--- config.mk ---
export PLATFORM = asap7
export DESIGN_NAME = prco_uart_tx
export DESIGN_NICKNAME = d
export VERILOG_FILES = /design/src/rtl/prco_uart_tx.sv
export SDC_FILE = /design/constraint.sdc
export NUM_CORES = 1
export LEC_CHECK = 0
export ABC_AREA = 1
export ABC_CLOCK_PERIOD_IN_PS = 1050
export BUFFER_PORTS_ARGS = -buffer_cell BUFx4_ASAP7_75t_R
export CAP_MARGIN = 20
export CORE_MARGIN = 1
export CORE_UTILIZATION = 55
export CORNER = TC
export CTS_CLUSTER_SIZE = 16
export DETAILED_ROUTE_END_ITERATION = 6
export GPL_ROUTABILITY_DRIVEN = 0
export GPL_TIMING_DRIVEN = 0
export PLACE_DENSITY = 0.85
export SYNTH_ARGS = -nofsm -noshare
export SYNTH_HDL_FRONTEND = slang
export SYNTH_SLANG_ARGS = --single-unit
--- constraint.sdc ---
# times in ps, capacitances in fF
create_clock -name i_clk -period 1050 [get_ports i_clk]
set_input_delay 210 -clock i_clk [delete_from_list [all_inputs] [get_ports i_clk]]
set_output_delay 210 -clock i_clk [all_outputs]
set_load 1 [all_outputs]
--- src/rtl/prco_uart_tx.sv ---
// Buffered 8N1 UART transmitter: byte writes land in a circular FIFO and are
// serialised LSB first onto q_tx, with back-to-back frames whenever data is waiting.
module prco_uart_tx #(
  parameter int unsigned CLK_HZ  = 50000000,
  parameter int unsigned BAUD    = 115200,
  parameter int unsigned FIFO_LG = 4
) (
  input  logic       i_clk,
  input  logic       i_reset_n,
  input  logic       i_wr,
  input  logic [7:0] i_byte,
  output logic       q_tx,
  output logic       q_full,
  output logic       q_empty,
  output logic       q_busy,
  output logic       q_overflow
);

  localparam int unsigned ClksPerBit = CLK_HZ / BAUD;
  localparam int unsigned CntW       = (ClksPerBit > 1) ? $clog2(ClksPerBit) : 1;
  localparam int unsigned Depth      = 1 << FIFO_LG;
  localparam logic [CntW-1:0]  CntMax  = CntW'(ClksPerBit - 1);
  localparam logic [FIFO_LG:0] CntFull = (FIFO_LG + 1)'(Depth);

  typedef enum logic [1:0] {StIdle, StStart, StData, StStop} state_e;

  state_e             state_q;
  logic [7:0]         mem [Depth];
  logic [FIFO_LG-1:0] wptr_q, rptr_q;
  logic [FIFO_LG:0]   count_q, count_d;
  logic               full_q, empty_q, overflow_q;
  logic               tx_q, busy_q;
  logic [CntW-1:0]    baud_q;
  logic [2:0]         idx_q;
  logic [7:0]         shreg_q;
  logic               wr_ok, pop, bit_end;

  assign wr_ok   = i_wr & ~full_q;
  assign bit_end = (baud_q == CntMax);
  // A pop happens from IDLE or on the last STOP cycle, which gives gap-free frames.
  assign pop     = ~empty_q & ((state_q == StIdle) | ((state_q == StStop) & bit_end));

  always_comb begin
    count_d = count_q;
    case ({wr_ok, pop})
      2'b10:   count_d = count_q + 1'b1;
      2'b01:   count_d = count_q - 1'b1;
      default: count_d = count_q;
    endcase
  end

  always_ff @(posedge i_clk) begin
    if (wr_ok) mem[wptr_q] <= i_byte;
  end

  always_ff @(posedge i_clk or negedge i_reset_n) begin
    if (!i_reset_n) begin
      wptr_q     <= '0;
      rptr_q     <= '0;
      count_q    <= '0;
      full_q     <= 1'b0;
      empty_q    <= 1'b1;
      overflow_q <= 1'b0;
    end else begin
      if (wr_ok) wptr_q <= wptr_q + 1'b1;
      if (pop)   rptr_q <= rptr_q + 1'b1;
      if (i_wr && full_q) overflow_q <= 1'b1;
      count_q <= count_d;
      full_q  <= (count_d == CntFull);
      empty_q <= (count_d == '0);
    end
  end

  always_ff @(posedge i_clk or negedge i_reset_n) begin
    if (!i_reset_n) begin
      state_q <= StIdle;
      tx_q    <= 1'b1;
      busy_q  <= 1'b0;
      baud_q  <= '0;
      idx_q   <= '0;
      shreg_q <= '0;
    end else begin
      unique case (state_q)
        StIdle: begin
          baud_q <= '0;
          if (pop) begin
            shreg_q <= mem[rptr_q];
            state_q <= StStart;
            tx_q    <= 1'b0;
            busy_q  <= 1'b1;
          end
        end
        StStart: begin
          if (bit_end) begin
            baud_q  <= '0;
            idx_q   <= '0;
            state_q <= StData;
            tx_q    <= shreg_q[0];
          end else begin
            baud_q <= baud_q + 1'b1;
          end
        end
        StData: begin
          if (bit_end) begin
            baud_q <= '0;
            if (idx_q == 3'd7) begin
              state_q <= StStop;
              tx_q    <= 1'b1;
            end else begin
              shreg_q <= shreg_q >> 1;
              idx_q   <= idx_q + 1'b1;
              tx_q    <= shreg_q[1];
            end
          end else begin
            baud_q <= baud_q + 1'b1;
          end
        end
        StStop: begin
          if (bit_end) begin
            baud_q <= '0;
            if (pop) begin
              shreg_q <= mem[rptr_q];
              state_q <= StStart;
              tx_q    <= 1'b0;
            end else begin
              state_q <= StIdle;
              busy_q  <= 1'b0;
            end
          end else begin
            baud_q <= baud_q + 1'b1;
          end
        end
        default: begin
          state_q <= StIdle;
          tx_q    <= 1'b1;
          busy_q  <= 1'b0;
        end
      endcase
    end
  end

  assign q_tx       = tx_q;
  assign q_full     = full_q;
  assign q_empty    = empty_q;
  assign q_busy     = busy_q;
  assign q_overflow = overflow_q;

endmodule

--- asap7_excerpts/config.mk ---
# Some lines of asap7/config.mk
# The design's config.mk overrides what is set with ?=.
export DONT_USE_CELLS          = *x1p*_ASAP7* *xp*_ASAP7*
export DONT_USE_CELLS          += SDF* ICG*
export PLACE_DENSITY ?= 0.60
export MIN_ROUTING_LAYER       ?= M2
export MIN_CLK_ROUTING_LAYER   ?= M4
export MAX_ROUTING_LAYER       ?= M7
--- asap7_excerpts/tech.lef ---
# Some lines of asap7/lef/asap7_tech_1x_201209.lef
LAYER M2
  TYPE ROUTING ;
  DIRECTION HORIZONTAL ;
  WIDTH 0.018 ;
  PITCH 0.045 0.036 ;
END M2
LAYER M3
  TYPE ROUTING ;
  DIRECTION VERTICAL ;
  PITCH 0.036 ;
  WIDTH 0.018 ;
END M3
LAYER M4
  TYPE ROUTING ;
  DIRECTION HORIZONTAL ;
  PITCH 0.048 ;
  WIDTH 0.024 ;
END M4
LAYER M5
  TYPE ROUTING ;
  DIRECTION VERTICAL ;
  PITCH 0.048 ;
  WIDTH 0.024 ;
END M5
LAYER M6
  TYPE ROUTING ;
  DIRECTION HORIZONTAL ;
  PITCH 0.064 ;
  WIDTH 0.032 ;
END M6
LAYER M7
  TYPE ROUTING ;
  DIRECTION VERTICAL ;
  PITCH 0.064 ;
  WIDTH 0.032 ;
  TYPE ROUTING ;
  DIRECTION VERTICAL ;
END M7
# Some lines of asap7/lef/asap7sc7p5t_28_R_1x_220121a.lef
SITE asap7sc7p5t
  CLASS CORE ;
  SIZE 0.054 BY 0.270 ;
END asap7sc7p5t
--- asap7_excerpts/setRC.tcl ---
# Some lines of asap7/setRC.tcl
# kohm/um and fF/um, for estimates until the routed wires are extracted.
set_layer_rc -layer M2 -resistance 4.62311E-02 -capacitance 1.84542E-01
set_layer_rc -layer M3 -resistance 3.63251E-02 -capacitance 1.53955E-01
set_layer_rc -layer M4 -resistance 2.03083E-02 -capacitance 1.89434E-01
set_layer_rc -layer M5 -resistance 1.93005E-02 -capacitance 1.71593E-01
set_layer_rc -layer M6 -resistance 1.18619E-02 -capacitance 1.76146E-01
set_layer_rc -layer M7 -resistance 1.25311E-02 -capacitance 1.47030E-01
set_wire_rc -signal -resistance 3.23151E-02 -capacitance 1.73323E-01
set_wire_rc -clock -resistance 5.13971E-02 -capacitance 1.44549E-01
--- asap7_excerpts/cells.lib ---
/* An excerpt, not the whole library; the values are those that the flow read. Cells: for some kinds
   of gate, the type with the most total area after synthesis (run 1). It also covers part of the
   worst setup path after layout (run 1). Some of that path's arcs have their delay table, with only
   the index points near the path's slews and loads. Further tables are examples, with their first
   few index points only. All files have the units and conditions of the first. Everything else is
   left out. */
/* asap7/lib/NLDM/asap7sc7p5t_AO_RVT_TT_nldm_211120.lib.gz */
library (asap7sc7p5t_AO_RVT_TT_nldm_211120) {
  delay_model : table_lookup;
  capacitive_load_unit (1,ff);
  leakage_power_unit : "1pW";
  time_unit : "1ps";
  voltage_unit : "1V";
  input_threshold_pct_fall : 50;
  input_threshold_pct_rise : 50;
  nom_temperature : 25;
  nom_voltage : 0.7;
  output_threshold_pct_fall : 50;
  output_threshold_pct_rise : 50;
  slew_lower_threshold_pct_fall : 10;
  slew_lower_threshold_pct_rise : 10;
  slew_upper_threshold_pct_fall : 90;
  slew_upper_threshold_pct_rise : 90;
  operating_conditions (PVT_0P7V_25C) {
    process : 1;
    temperature : 25;
    voltage : 0.7;
  }
  power_lut_template (power_template_7x7_x1) {
    variable_1 : input_transition_time;
    variable_2 : total_output_net_capacitance;
  }
  cell (AO21x1_ASAP7_75t_R) {
    area : 0.08748;
    leakage_power () {
      value : 121.333;
    }
    pin (Y) {
      direction : output;
      function : "(A1 * A2) + (B)";
      max_capacitance : 46.08;
      internal_power () {
        related_pin : "B";
        when : "(!A1 * !A2)";
        rise_power (power_template_7x7_x1) {
          index_1 ("5, 10");
          index_2 ("0.72, 1.44, 2.88");
          values ( \
            "0.101072, 0.105126, 0.108445", \
            "0.096912, 0.100737, 0.104178" \
          );
        }
      }
    }
    pin (A1) {
      direction : input;
      capacitance : 0.556025;
    }
    pin (A2) {
      direction : input;
      capacitance : 0.57002;
    }
    pin (B) {
      direction : input;
      capacitance : 0.570737;
    }
  }
}
/* asap7/lib/NLDM/asap7sc7p5t_INVBUF_RVT_TT_nldm_220122.lib.gz */
library (asap7sc7p5t_INVBUF_RVT_TT_nldm_211120) {
  lu_table_template (delay_template_7x7_x1) {
    variable_1 : input_net_transition;
    variable_2 : total_output_net_capacitance;
  }
  cell (BUFx2_ASAP7_75t_R) {
    area : 0.0729;
    leakage_power () {
      value : 136.426;
    }
    pin (Y) {
      direction : output;
      function : "A";
      max_capacitance : 92.16;
    }
    pin (A) {
      direction : input;
      capacitance : 0.534279;
    }
  }
  cell (BUFx4_ASAP7_75t_R) {
    area : 0.10206;
    pin (Y) {
      direction : output;
      function : "A";
      max_capacitance : 184.32;
      timing () {
        related_pin : "A";
        timing_sense : positive_unate;
        timing_type : combinational;
        cell_rise (delay_template_7x7_x1) {
          index_1 ("10, 20, 40");
          index_2 ("2.88, 5.76");
          values ( \
            "25.4088, 29.4016", \
            "28.9771, 32.7854", \
            "35.6106, 39.4194" \
          );
        }
      }
    }
    pin (A) {
      direction : input;
      capacitance : 0.538751;
    }
  }
  cell (INVx1_ASAP7_75t_R) {
    area : 0.04374;
    pin (Y) {
      direction : output;
      function : "!A";
      max_capacitance : 46.08;
      timing () {
        related_pin : "A";
        timing_sense : negative_unate;
        timing_type : combinational;
        cell_rise (delay_template_7x7_x1) {
          index_1 ("20, 40, 80");
          index_2 ("0.72, 1.44");
          values ( \
            "11.5932, 15.2686", \
            "15.6899, 20.6986", \
            "21.0838, 28.1233" \
          );
        }
      }
    }
    pin (A) {
      direction : input;
      capacitance : 0.619928;
    }
  }
}
/* asap7/lib/NLDM/asap7sc7p5t_SEQ_RVT_TT_nldm_220123.lib */
library (asap7sc7p5t_SEQ_RVT_TT_nldm_220123) {
  lu_table_template (delay_template_7x7) {
    variable_1 : input_net_transition;
    variable_2 : total_output_net_capacitance;
  }
  power_lut_template (passive_power_template_7x1) {
    variable_1 : input_transition_time;
  }
  cell (DFFASRHQNx1_ASAP7_75t_R) {
    area : 0.37908;
    pin (QN) {
      direction : output;
      function : "IQN";
      max_capacitance : 46.08;
      timing () {
        related_pin : "CLK";
        timing_sense : non_unate;
        timing_type : rising_edge;
        cell_fall (delay_template_7x7) {
          index_1 ("10, 20");
          index_2 ("1.44, 2.88, 5.76");
          values ( \
            "59.8579, 68.9454, 82.3745", \
            "63.2169, 72.3062, 85.7377" \
          );
        }
      }
    }
    pin (CLK) {
      direction : input;
      capacitance : 0.462899;
    }
    pin (D) {
      direction : input;
      capacitance : 0.561679;
    }
    pin (RESETN) {
      direction : input;
      capacitance : 0.73979;
    }
    pin (SETN) {
      direction : input;
      capacitance : 1.07945;
    }
    ff (IQN,IQNN) {
      clear : "!SETN";
      clocked_on : "CLK";
      next_state : "!D";
      preset : "!RESETN";
    }
  }
  cell (DFFHQNx1_ASAP7_75t_R) {
    area : 0.2916;
    leakage_power () {
      value : 229.737;
    }
    pin (QN) {
      direction : output;
      function : "IQN";
      max_capacitance : 46.08;
    }
    pin (CLK) {
      direction : input;
      capacitance : 0.474736;
      internal_power () {
        when : "(!D * !QN)";
        fall_power (passive_power_template_7x1) {
          index_1 ("5, 10");
          values ( \
            "0.573837, 0.570405" \
          );
        }
      }
    }
    pin (D) {
      direction : input;
      capacitance : 0.558822;
    }
    ff (IQN,IQNN) {
      clocked_on : "CLK";
      next_state : "!D";
    }
  }
}
/* asap7/lib/NLDM/asap7sc7p5t_SIMPLE_RVT_TT_nldm_211120.lib.gz */
library (asap7sc7p5t_SIMPLE_RVT_TT_nldm_211120) {
  cell (AND3x1_ASAP7_75t_R) {
    area : 0.08748;
    leakage_power () {
      value : 100.76;
    }
    pin (Y) {
      direction : output;
      function : "(A * B * C)";
      max_capacitance : 46.08;
    }
    pin (A) {
      direction : input;
      capacitance : 0.589755;
    }
    pin (B) {
      direction : input;
      capacitance : 0.553015;
    }
    pin (C) {
      direction : input;
      capacitance : 0.55229;
    }
  }
  cell (NOR2x1_ASAP7_75t_R) {
    area : 0.08748;
    leakage_power () {
      value : 82.0628;
    }
    pin (Y) {
      direction : output;
      function : "(!A * !B)";
      max_capacitance : 46.08;
    }
    pin (A) {
      direction : input;
      capacitance : 1.00136;
    }
    pin (B) {
      direction : input;
      capacitance : 1.01718;
    }
  }
}
Word level (Yosys, flattened, before mapping):

Memory sizes are Yosys's and may differ from the RTL's.
Cells that the tools add are included.

* register bits: 40
* memory bits (writable): 128
* input port bits: 11
* memories: 1

Memory list
* mem: words 16, width 8, read ports 1, clocked after memory_dff 0, wr ports 1, RTL line 28 `logic [7:0] mem [Depth];`

* $add $sub $neg: 6
* equality and inequality tests: 15
* muxes and demuxes: 31
* bitwise logic cells: 6
* reduce and logical (&&, ||, !) cells: 12

Operators by type and width (number)
* 8-bit two-way mux: 4
* 8-bit case mux with 3 select lines: 1
* 9-bit case mux with 2 select lines: 1
* 2-bit != test (second input constant): 7
* 4-bit AND reduction: 3
* 1-bit two-way mux: 11
* 2-bit two-way mux: 5
* 5-bit case mux with 2 select lines: 1
* 9-bit by 1-bit adder with 9-bit output (second input constant): 1
* 9-bit == test (second input constant): 1
* 3-bit two-way mux: 3
* 9-bit two-way mux: 1
* 4-bit by 1-bit adder with 4-bit output (second input constant): 2
* 2-bit case mux with 4 select lines: 1
* 2-bit == test (second input constant): 3
* 3-bit case mux with 2 select lines: 1
* 5-bit by 1-bit adder with 5-bit output (second input constant): 1
* 5-bit == test (second input constant): 1
* 5-bit logical NOT: 1
* 5-bit AND reduction: 1
* 5-bit by 1-bit subtractor with 5-bit output (second input constant): 1
* 2-bit by 1-bit == test with 1-bit output (second input constant): 2
* 1-bit case mux with 4 select lines: 1
* 2-bit nonzero test: 2
* other kinds (11): 14

Depth between registers and ports, before layout:

Gate-level depths: netlist (run 1).

* depth after elaboration: 7
* depth in mapped cells: 14
* gate-level depth less buffers: 14

Least setup slack after synthesis (run 1):

OpenSTA, ideal clock, no wires.

* kind: input -> register
* start point: input port i_wr
* end point: register wptr_q[3]
* arrival time: 401.9 ps
* required time: 1028.4 ps
* path slack: 626.4 ps
* stages: 7
* buffers on the path: 2
* path through: AND2x6 -> AND3x1 -> AND3x1 -> BUFx2 -> BUFx2 -> INVx1 -> NAND2x1

* word-level cells in the longest chain between the ends: 1

RTL lines
* start, declared: RTL line 10 `input logic i_wr,`
* 1-bit AND: RTL line 38 `assign wr_ok = i_wr & ~full_q;`
* end signal, assigned: RTL line 65 `if (wr_ok) wptr_q <= wptr_q + 1'b1;`
* end, declared: RTL line 29 `logic [FIFO_LG-1:0] wptr_q, rptr_q;`

No other way between the ends.
A chain may end at the register's enable or synchronous reset.

Final worst setup path (run 1):

* start point: register empty_q, in the netlist q_empty
* end point: output port q_empty

RTL lines
* start, declared: RTL line 31 `logic full_q, empty_q, overflow_q;`
* start signal, assigned: RTL line 70 `empty_q <= (count_d == '0);`
* end, declared: RTL line 14 `output logic q_empty,`

No word-level cell between the ends.

Use of the excerpt's cells after synthesis (run 1):

Cells by type
* DFFHQNx1: number 128, area 37.325 µm²
* AO21x1: number 260, area 22.745 µm²
* DFFASRHQNx1: number 40, area 15.163 µm²
* NOR2x1: number 158, area 13.822 µm²
* BUFx2: number 67, area 4.884 µm²
* AND3x1: number 43, area 3.762 µm²
* INVx1: number 50, area 2.187 µm²
* types not in the excerpt (25): number 142, area 16.286 µm²
* total: number 888, area 116.173 µm²

Slew, load and delay along the final worst setup path (run 1):

Loads are pin plus wire capacitance. Wire resistance can move a delay away from a plain table lookup.

* kind: register -> output
* clock arrival at the launching flip-flop: 84.6 ps

Arcs
* DFFASRHQNx1: pins CLK -> QN, edges rise -> fall, input wire delay 0.0 ps, input slew 16.9 ps, fanout 5, load 5.09 fF, cell delay 80.9 ps
* INVx1: pins A -> Y, edges fall -> rise, input wire delay 0.6 ps, input slew 55.5 ps, fanout 1, load 0.55 fF, cell delay 16.4 ps
* BUFx4: pins A -> Y, edges rise -> rise, input wire delay 0.0 ps, input slew 18.2 ps, fanout 1, load 1.13 fF, cell delay 26.0 ps

* arrival time: 208.7 ps
* required time: 840.0 ps
* path slack: 631.3 ps

==> results of run 1 <==
[power breakdown]
part / internal (mW) / total, mW / leakage [nW] / switching, mW
clock network: 0.101 / 0.178 / 8.40 / 0.0767
registers: 0.331 / 0.394 / 36.3 / 0.0628
logic: 0.138 / 0.246 / 62.8 / 0.109
total: 0.570 / 0.818 / 108 / 0.248
[synth_stat cells (all sizes together) (2+ instances only)]
| cell type | count |
|---|---|
| AND3 | 43 |
| OA211 | 2 |
| NOR2 | 160 |
| AO21 | 260 |
| OA21 | 14 |
| NAND3 | 6 |
| DFFHQN | 128 |
| OR3 | 12 |
| NOR3 | 3 |
| OAI21 | 8 |
| XOR2 | 10 |
| DFFASRHQN | 40 |
| OAI22 | 8 |
| AO221 | 2 |
| AND2 | 17 |
| BUF | 67 |
| NAND2 | 19 |
| INV | 53 |
| AOI21 | 28 |
[worst paths after layout]
kind                                              from                    to  slack [ps]  cells past startpoint
min in group asynchronous                    i_reset_n   baud_q[7]$_DFF_PN0_         138                      1
max in group asynchronous                    i_reset_n      q_tx$_DFFE_PN1P_         846                      1
worst max-delay path                 q_empty$_DFF_PN1_               q_empty         631                      2
worst min register to register    idx_q[2]$_DFFE_PN0P_  idx_q[2]$_DFFE_PN0P_          57                      1
worst max register to register  state_q[0]$_DFFE_PN0P_     q_empty$_DFF_PN1_         635                     11
worst min-delay path              idx_q[2]$_DFFE_PN0P_  idx_q[2]$_DFFE_PN0P_          57                      1
[through the flow]
stage	cell area, um2	util	hold slack, ps
final	128	0.620	56.8
after global routing	128	0.620	58.6
after CTS	128	0.620	57.2
after detailed placement	123	0.592	57.7
after global placement	123	0.592	57.5
after floorplan	118	-	55.3
[routing by layer]
metal	wire, um	track usage
M3	1190	0.215
M2	828	0.237
M5	49	0.0254
M7	0	0
M4	241	0.0226
M6	0	0
[state kept, by name, indices dropped and copies added (netlist names), 2 cells and up]
register and cells:
rptr_q 4, state_q 2, baud_q 9, wptr_q 4
count_q 5, idx_q 3, mem 128, shreg_q 8
[logic make-up after synthesis]
kind of cell	share of synthesized area
compound gates	0.262
buf+inv	0.0624
other cells	0.000377
xor+xnor	0.0139
simple gates	0.207
flops	0.452
fa+ha+maj	0.00176
[critical path: cells and delay by family (launching register included)]
kind	cells	cell delay (ps)
buffers and inverters	2	42
flip-flops	1	81
[layout make-up]
class,count,area [um2]
fillers,1022,78.6
repair buffers,15,1.53
multi-input cells,599,56.4
well taps,106,3.09
clock buffers,23,4.84
plain buffers,67,4.88
tie cells,40,1.75
inverters,53,2.36
flip-flops and latches,168,52.5
clock inverters,9,1.11
==> flow_summary.json, run 1 <==
{
  "outcome": "complete, no violations",
  "finalMaxSlewViolations": 0,
  "rsz0062_at_grt": "false",
  "final.setup.tns_ps": 0,
  "fin_ws_ps": 631,
  "overflow": 0,
  "cp-end-kind": "output port",
  "dieHeight_um": 16.5,
  "n_antenna_cell": 0,
  "synth_top_cell_area_share": 0.321,
  "htree_levels": 4,
  "synth-main-ff-cell": "DFFHQNx1",
  "clk_path_buf_depth": 2,
  "grt_pass1_wl_um": 3640,
  "core_um2": 207,
  "syn_avg_cell_area_um2": 0.131,
  "ys_seq_area_frac": 0.452,
  "remaining_drc_errors": 0,
  "vias": 7954,
  "drtIter0Drc": 139,
  "clock_skew_ps": 6.30,
  "layout_min_cycle_time_ps": 419,
  "final_common_cell": "AO21x1",
  "ys_async_sr_fraction": 0.238,
  "wl_per_cell_um": 2.14,
  "period_share": 0.399,
  "cp_max_fo": 5,
  "cts_buffers": 17,
  "crit_path_top_delay_cell": "DFFASRHQNx1",
  "track_usage": 0.103,
  "start_util": 0.561,
  "nets": 973,
  "final_cell_mix": "AO21x1 (260), NOR2x1 (158), DFFHQNx1 (128), BUFx2 (68), INVx1 (50)",
  "port_buffers": 15,
  "insertion_delay_ps": 87,
  "powerDensity_nw_per_um2": 6370,
  "first_pass_iters": 4,
  "die_area_um2": 273,
  "synth_area_leader_cell": "DFFHQNx1",
  "cts_tree": "built",
  "clkSlewWorstSetupHoldPaths_ps": 17,
  "vias_per_cell": 7.36,
  "placed_cells": 1048,
  "ant_nets": 0,
  "crit_required_ps": 840,
  "fmax_ghz": 2.39,
  "ys_ff_latch": 168,
  "drv_cap": 0,
  "rows": 53,
  "hold_violations": 0,
  "wirelength_um": 2310,
  "total_power_mw": 0.818,
  "cts.sinks": 168,
  "crit_chain": "INVx1 > BUFx4",
  "syn-cell-area_um2": 116,
  "synth_area_leaders": "DFFHQNx1 (32%), AO21x1 (20%), DFFASRHQNx1 (13%)",
  "die_x_um": 16.5,
  "crit_arrival_ps": 209,
  "area_delta_synth_final_pct": 10.6,
  "stdcell_count": 1080,
  "cts_root_buffer": "BUFx4",
  "dp.final_hpwl_um": 1660,
  "drive_above_1_share": 0.171,
  "netlist_instances": 888,
  "setup_violations": 0,
  "leakage_nw": 108,
  "worstSetupPathType": "register to output port",
  "ys_warn_count": 1,
  "ir_drop_mv": 1.98,
  "critPathMaxStageDelay_ps": 81,
  "cts_hold_buf": 0,
  "hp-class": "register to register",
  "synth.distinct_cells": 32,
  "relSlewSlack": 0.680,
  "cts_setup_buffers": 0,
  "ioPinCount": 16,
  "cp-start-kind": "register",
  "pre_cts_slack_ps": 575,
  "cts_resized": 0,
  "tightest_slew_ps": 102,
  "first_global_vias": 7321,
  "grt_max_degree": 41
}
(Power assumes the default switching activity.)
==> run 2, diff against run 1 <==
Settings changed: ABC_AREA 1 to 0, ABC_CLOCK_PERIOD_IN_PS 1050 to 375, PLACE_DENSITY 0.85 to 0.87.
Clock period 1050 ps to 375 ps, I/O delays scaled along.
==> run 2 against run 1 <==
Against the previous run: the run now ends with setup timing unresolved; wire length grew 4.2%; clock-buffer cell count shrank 3; clock skew shrank 0.23 ps; worst setup slack lost 660 ps; cell count grew 2.9%; sequential power grew to 2.7 times the previous value; clock power grew to 2.6 times the previous value; flip-flop and latch count is the same; register-to-register slack lost 660 ps; area after synthesis grew 1.8%; worst hold slack lost 51 ps; combinational power grew to 3.1 times the previous value; critical path type is now register to register.
==> flow_summary.json, run 2 <==
{
  "violations": "setup timing",
  "synth_most_common_cell": "AO21x1",
  "powerDensity_nw_per_um2": 17200,
  "crit_required_ps": 446,
  "area_delta_synth_final_pct": 11.6,
  "clock_skew_ps": 6.07,
  "wirelength_um": 2410,
  "cp_max_fo": 5,
  "final_cell_mix": "AO21x1 (130), DFFHQNx1 (128), NAND2x1 (104), OA21x2 (71), INVx1 (63)",
  "synth_area_leader_cell": "DFFHQNx1",
  "drive_above_1_share": 0.349,
  "pre_cts_slack_ps": -73.8,
  "cp_top_family": "simple AND/OR/NAND/NOR gates",
  "synth-compound-area-share": 0.234,
  "crit_path_top_delay_cell": "DFFASRHQNx1",
  "overflow": 0,
  "rsz0062_at_grt": "true",
  "netlist_instances": 901,
  "dieHeight_um": 16.7,
  "synthAdderAreaFrac": 0.00173,
  "final_common_cell": "AO21x1",
  "largestRegisters": "mem: 128 flops, baud_q: 9 flops, shreg_q: 8 flops",
  "synth_top_cell_area_share": 0.316,
  "core_um2": 213,
  "cp-start-kind": "register",
  "vias": 8321,
  "n_fill_cell": 957,
  "die_x_um": 16.7,
  "synth-main-ff-cell": "DFFHQNx1",
  "finalMaxSlewViolations": 0,
  "hp-class": "input pin to asynchronous set/reset pin",
  "remaining_drc_errors": 0,
  "syn-cell-area_um2": 118,
  "synth-simple-area-share": 0.235,
  "vias_per_cell": 7.49,
  "whs_ps": 5.46,
  "grt_max_degree": 41,
  "final.setup.tns_ps": -49.3,
  "nets": 1002,
  "syn_avg_cell_area_um2": 0.131,
  "cts_buffers": 17,
  "total_power_mw": 2.27,
  "grt_pass1_wl_um": 3760,
  "first_global_vias": 7393,
  "crit_chain": "BUFx6f > INVx4 > OR5x2 > OAI21x1 > AND2x2 > FAx1 > INVx1 > AND2x2 > AO221x1 > OA211x2 > OA211x2 > AND2x4",
  "dp.final_hpwl_um": 1710,
  "ioPinCount": 16,
  "first_pass_iters": 4,
  "ir_drop_mv": 5.33,
  "ys_ff_latch": 168,
  "largest_reg_flops": 128,
  "critPathBufInv": 3,
  "synth.distinct_cells": 39,
  "hold_violations": 0,
  "cts_tree": "built",
  "drv_cap": 0,
  "clk_path_buf_depth": 2,
  "layout_min_cycle_time_ps": 400,
  "wl_per_cell_um": 2.17,
  "tightest_slew_ps": 97.6,
  "r2r_end": "q_full$_DFF_PN0_",
  "ant_nets": 0,
  "leakage_nw": 120,
  "regToRegSetupSlack_ps": -25,
  "fmax_ghz": 2.50,
  "ys_warn_count": 1,
  "crit_arrival_ps": 471,
  "rr_startpoint": "q_empty$_DFF_PN1_",
  "synth_common_cells": "AO21x1 (130), DFFHQNx1 (128), NAND2x1 (105)",
  "cts_hold_buf": 0,
  "setup_violations": 2,
  "drtIter0Drc": 210,
  "clkSlewWorstSetupHoldPaths_ps": 18,
  "outcome": "complete, but fails checks",
  "cts_root_buffer": "BUFx4",
  "port_buffers": 15,
  "final_core_util": 0.618,
  "start_util": 0.554,
  "rows": 54,
  "regMostFlops": "mem",
  "synth_xor_area_frac": 0.0191,
  "synth_area_leaders": "DFFHQNx1 (32%), DFFASRHQNx1 (13%), AO21x1 (9.6%)",
  "fin_ws_ps": -24.8,
  "cp-end-kind": "register",
  "htree_levels": 4,
  "ys_async_sr_fraction": 0.238,
  "critPathMaxStageDelay_ps": 59,
  "track_usage": 0.106,
  "ys_seq_area_frac": 0.444,
  "reg2regPathDepth": 12,
  "insertion_delay_ps": 86,
  "synth_comb_area_leader": "simple AND/OR/NAND/NOR gates",
  "period_share": 1.07,
  "n_antenna_cell": 0,
  "die_area_um2": 278,
  "worstSetupPathType": "register to register",
  "cts.sinks": 168,
  "relSlewSlack": 0.695
}
-- run 2: report_power, final --
part / internal, mW / switching, mW / total, mW
clock: 0.229 / 0.227 / 0.456
combinational: 0.426 / 0.333 / 0.759
sequential: 0.908 / 0.143 / 1.05
total: 1.56 / 0.703 / 2.27
-- run 2: worst max path at each step --
stage	startpoint	to	slack [ps]	cells after the start
after global routing	q_empty$_DFF_PN1_	q_full$_DFF_PN0_	-33	12
after global placement	state_q[0]$_DFFE_PN0P_	q_full$_DFF_PN0_	-70	11
after floorplan	baud_q[5]$_DFF_PN0_	q_empty$_DFF_PN1_	-33	12
final	q_empty$_DFF_PN1_	q_full$_DFF_PN0_	-25	12
after detailed placement	state_q[0]$_DFFE_PN0P_	q_empty$_DFF_PN1_	-74	11
after CTS	baud_q[6]$_DFF_PN0_	q_empty$_DFF_PN1_	-25	12
-- run 2: cell families (layout without fill, tap and decap cells) --
family / Yosys count / in the layout
simple gates: 309 / 309
flops: 168 / 168
fa+ha+maj: 1 / 1
other cells: 1 / 40
buf+inv: 130 / 193
compound gates: 278 / 278
xor+xnor: 14 / 14
-- run 2: metrics by stage --
stage,cells,area (um2)
floorplan,940,120
global route,1111,132
global placement,1063,125
finish,1111,132
CTS,1106,131
detailed placement,1063,125
-- run 2: metal layers --
metal	routed length, um	track usage	share of wire	up-vias
M1	-	-	-	3161
M4	335	0.0342	0.14	55
M3	1180	0.208	0.49	613
M7	0	0	0	-
M5	41	0.0202	0.017	0
M6	0	0	0	0
M2	852	0.254	0.35	4492
-- run 2: timing repair --
| action | CTS | global route |
|---|---|---|
| gates resized for setup | 3 | 1 |
| hold endpoints to repair | 0 | 0 |
| setup buffers | 11 | 6 |
| pin swaps | 6 | 3 |
| endpoints found under the setup margin | 4 | 4 |
-- run 2: cell type report --
class	instances	area, um2	share of cell area
tie cells	40	1.75	0.0133
well taps	108	3.15	0.0239
clock inverters	12	1.97	0.0149
multi-input cells	602	58.1	0.441
repair buffers	32	3.02	0.0229
plain buffers	63	4.67	0.0354
inverters	66	2.96	0.0224
flip-flops and latches	168	52.5	0.398
clock buffers	20	3.81	0.0288
==> run 3, diff against run 2 <==
Settings changed: RECOVER_POWER set to 100.
==> run 3 against run 2 <==
Against the previous run: the flow still finishes with violations (setup timing); first-iteration DRC count decreased by 1.9%; critical path depth unchanged; wire length decreased by 0.12%; clock skew increased by 0.64 ps; die area unchanged; via count decreased by 0.11%; sequential share of layout area about the same; sequential power about the same; critical endpoint unchanged; largest power group unchanged.
==> flow_summary.json, run 3 (synthesis results as in run 2) <==
{
  "drtIter0Drc": 206,
  "worstSetupPathType": "register to register",
  "first_pass_iters": 4,
  "first_global_vias": 7393,
  "cts_root_buffer": "BUFx4",
  "n_antenna_cell": 0,
  "start_util": 0.554,
  "final_common_cell": "AO21x1",
  "drv_cap": 0,
  "cts.sinks": 168,
  "core_um2": 213,
  "leakage_nw": 120,
  "die_x_um": 16.7,
  "track_usage": 0.106,
  "vias": 8312,
  "area_delta_synth_final_pct": 11.5,
  "outcome": "complete, but fails checks",
  "insertion_delay_ps": 86,
  "vias_per_cell": 7.48,
  "clock_skew_ps": 6.71,
  "cp-start-kind": "register",
  "regMostFlops": "mem",
  "finalMaxSlewViolations": 0,
  "htree_levels": 4,
  "nets": 1002,
  "grt_pass1_wl_um": 3760,
  "final_cell_mix": "AO21x1 (130), DFFHQNx1 (128), NAND2x1 (104), OA21x2 (71), BUFx2 (65)",
  "ir_drop_mv": 5.33,
  "layout_min_cycle_time_ps": 400,
  "cts_tree": "built",
  "relSlewSlack": 0.443,
  "violations": "setup timing",
  "grt_max_degree": 41,
  "cp-end-kind": "register",
  "fin_ws_ps": -24.6,
  "hp-class": "input pin to register",
  "crit_required_ps": 447,
  "cts_buffers": 17,
  "powerDensity_nw_per_um2": 17200,
  "clk_path_buf_depth": 2,
  "dieHeight_um": 16.7,
  "setup_violations": 2,
  "clkSlewWorstSetupHoldPaths_ps": 20,
  "remaining_drc_errors": 0,
  "cts_hold_buf": 0,
  "largestRegisters": "mem: 128 flops, baud_q: 9 flops, shreg_q: 8 flops",
  "tightest_slew_ps": 178,
  "cp_max_fo": 5,
  "port_buffers": 15,
  "wl_per_cell_um": 2.16,
  "total_power_mw": 2.26,
  "wirelength_um": 2410,
  "rows": 54,
  "hold_violations": 0,
  "largest_reg_flops": 128,
  "fmax_ghz": 2.50,
  "ant_nets": 0,
  "rsz0062_at_grt": "true",
  "period_share": 1.07,
  "overflow": 0,
  "drive_above_1_share": 0.349,
  "crit_arrival_ps": 472,
  "die_area_um2": 278,
  "dp.final_hpwl_um": 1710,
  "ioPinCount": 16,
  "final_core_util": 0.618
}
-- run 3: what timing repair did --
action	CTS	global route
resized for setup	3	1
cloned	0	0
pin swaps	6	3
setup endpoints to repair	4	4
endpoints found under the hold margin	0	0
setup buffers	11	6
-- run 3: per-stage QoR --
stage	instance area, um2	TNS, ps	hold slack, ps	std cells	worst slack [ps]
detailed placement	125	-209	56.4	1063	-73.8
CTS	131	-50.0	5.77	1106	-25.0
global placement	125	-187	56.2	1063	-69.8
floorplan	120	-66.1	48.3	940	-33.1
global route	132	-83.8	12.3	1111	-33.4
finish	132	-48.8	16.3	1111	-24.6
-- run 3: power breakdown --
group,switching [mW],internal [mW]
combinational,0.332,0.426
clock,0.227,0.229
sequential,0.143,0.908
-- run 3: path summary, 6_finish.rpt --
| kind | from | endpoint | slack [ps] | depth (start not counted) |
|---|---|---|---|---|
| setup / recovery | q_empty$_DFF_PN1_ | q_full$_DFF_PN0_ | -25 | 12 |
| hold / removal | i_wr | q_overflow$_DFFE_PN0P_ | 16 | 2 |
| setup reg to reg | q_empty$_DFF_PN1_ | q_full$_DFF_PN0_ | -25 | 12 |
| hold reg to reg | shreg_q[0]$_DFFE_PN0P_ | shreg_q[0]$_DFFE_PN0P_ | 57 | 1 |
| max in group asynchronous | i_reset_n | q_tx$_DFFE_PN1P_ | 271 | 1 |
| min in group asynchronous | i_reset_n | baud_q[1]$_DFF_PN0_ | 21 | 1 |
-- run 3: per-layer routing --
metal	global-route usage	up-vias	wire (um)
M1	-	3161	-
M3	0.208	608	1170
M6	0	0	0
M7	0	-	0
M4	0.0342	47	336
M5	0.0202	0	42
M2	0.254	4496	854
-- run 3: layout make-up --
class                      instances  area (um2)
fill                             958        81.5
multi-input combinational        602        58.1
sequential                       168        52.5
buffer                            63        4.67
clock buffer                      20        3.81
tap                              108        3.15
timing repair buffer              32        2.96
inverter                          66        2.96
clock inverter                    12        1.97
tie                               40        1.75
-- run 3: worst max-delay path, stage by stage (launching register included) --
cell and delay, ps:
DFFASRHQNx1 60, BUFx6f 21, INVx4 7, OR5x2 59, OAI21x1 20, AND2x2 25
FAx1 35, INVx1 24, AND2x2 24, AO221x1 27, OA211x2 29, OA211x2 32
AND2x4 20
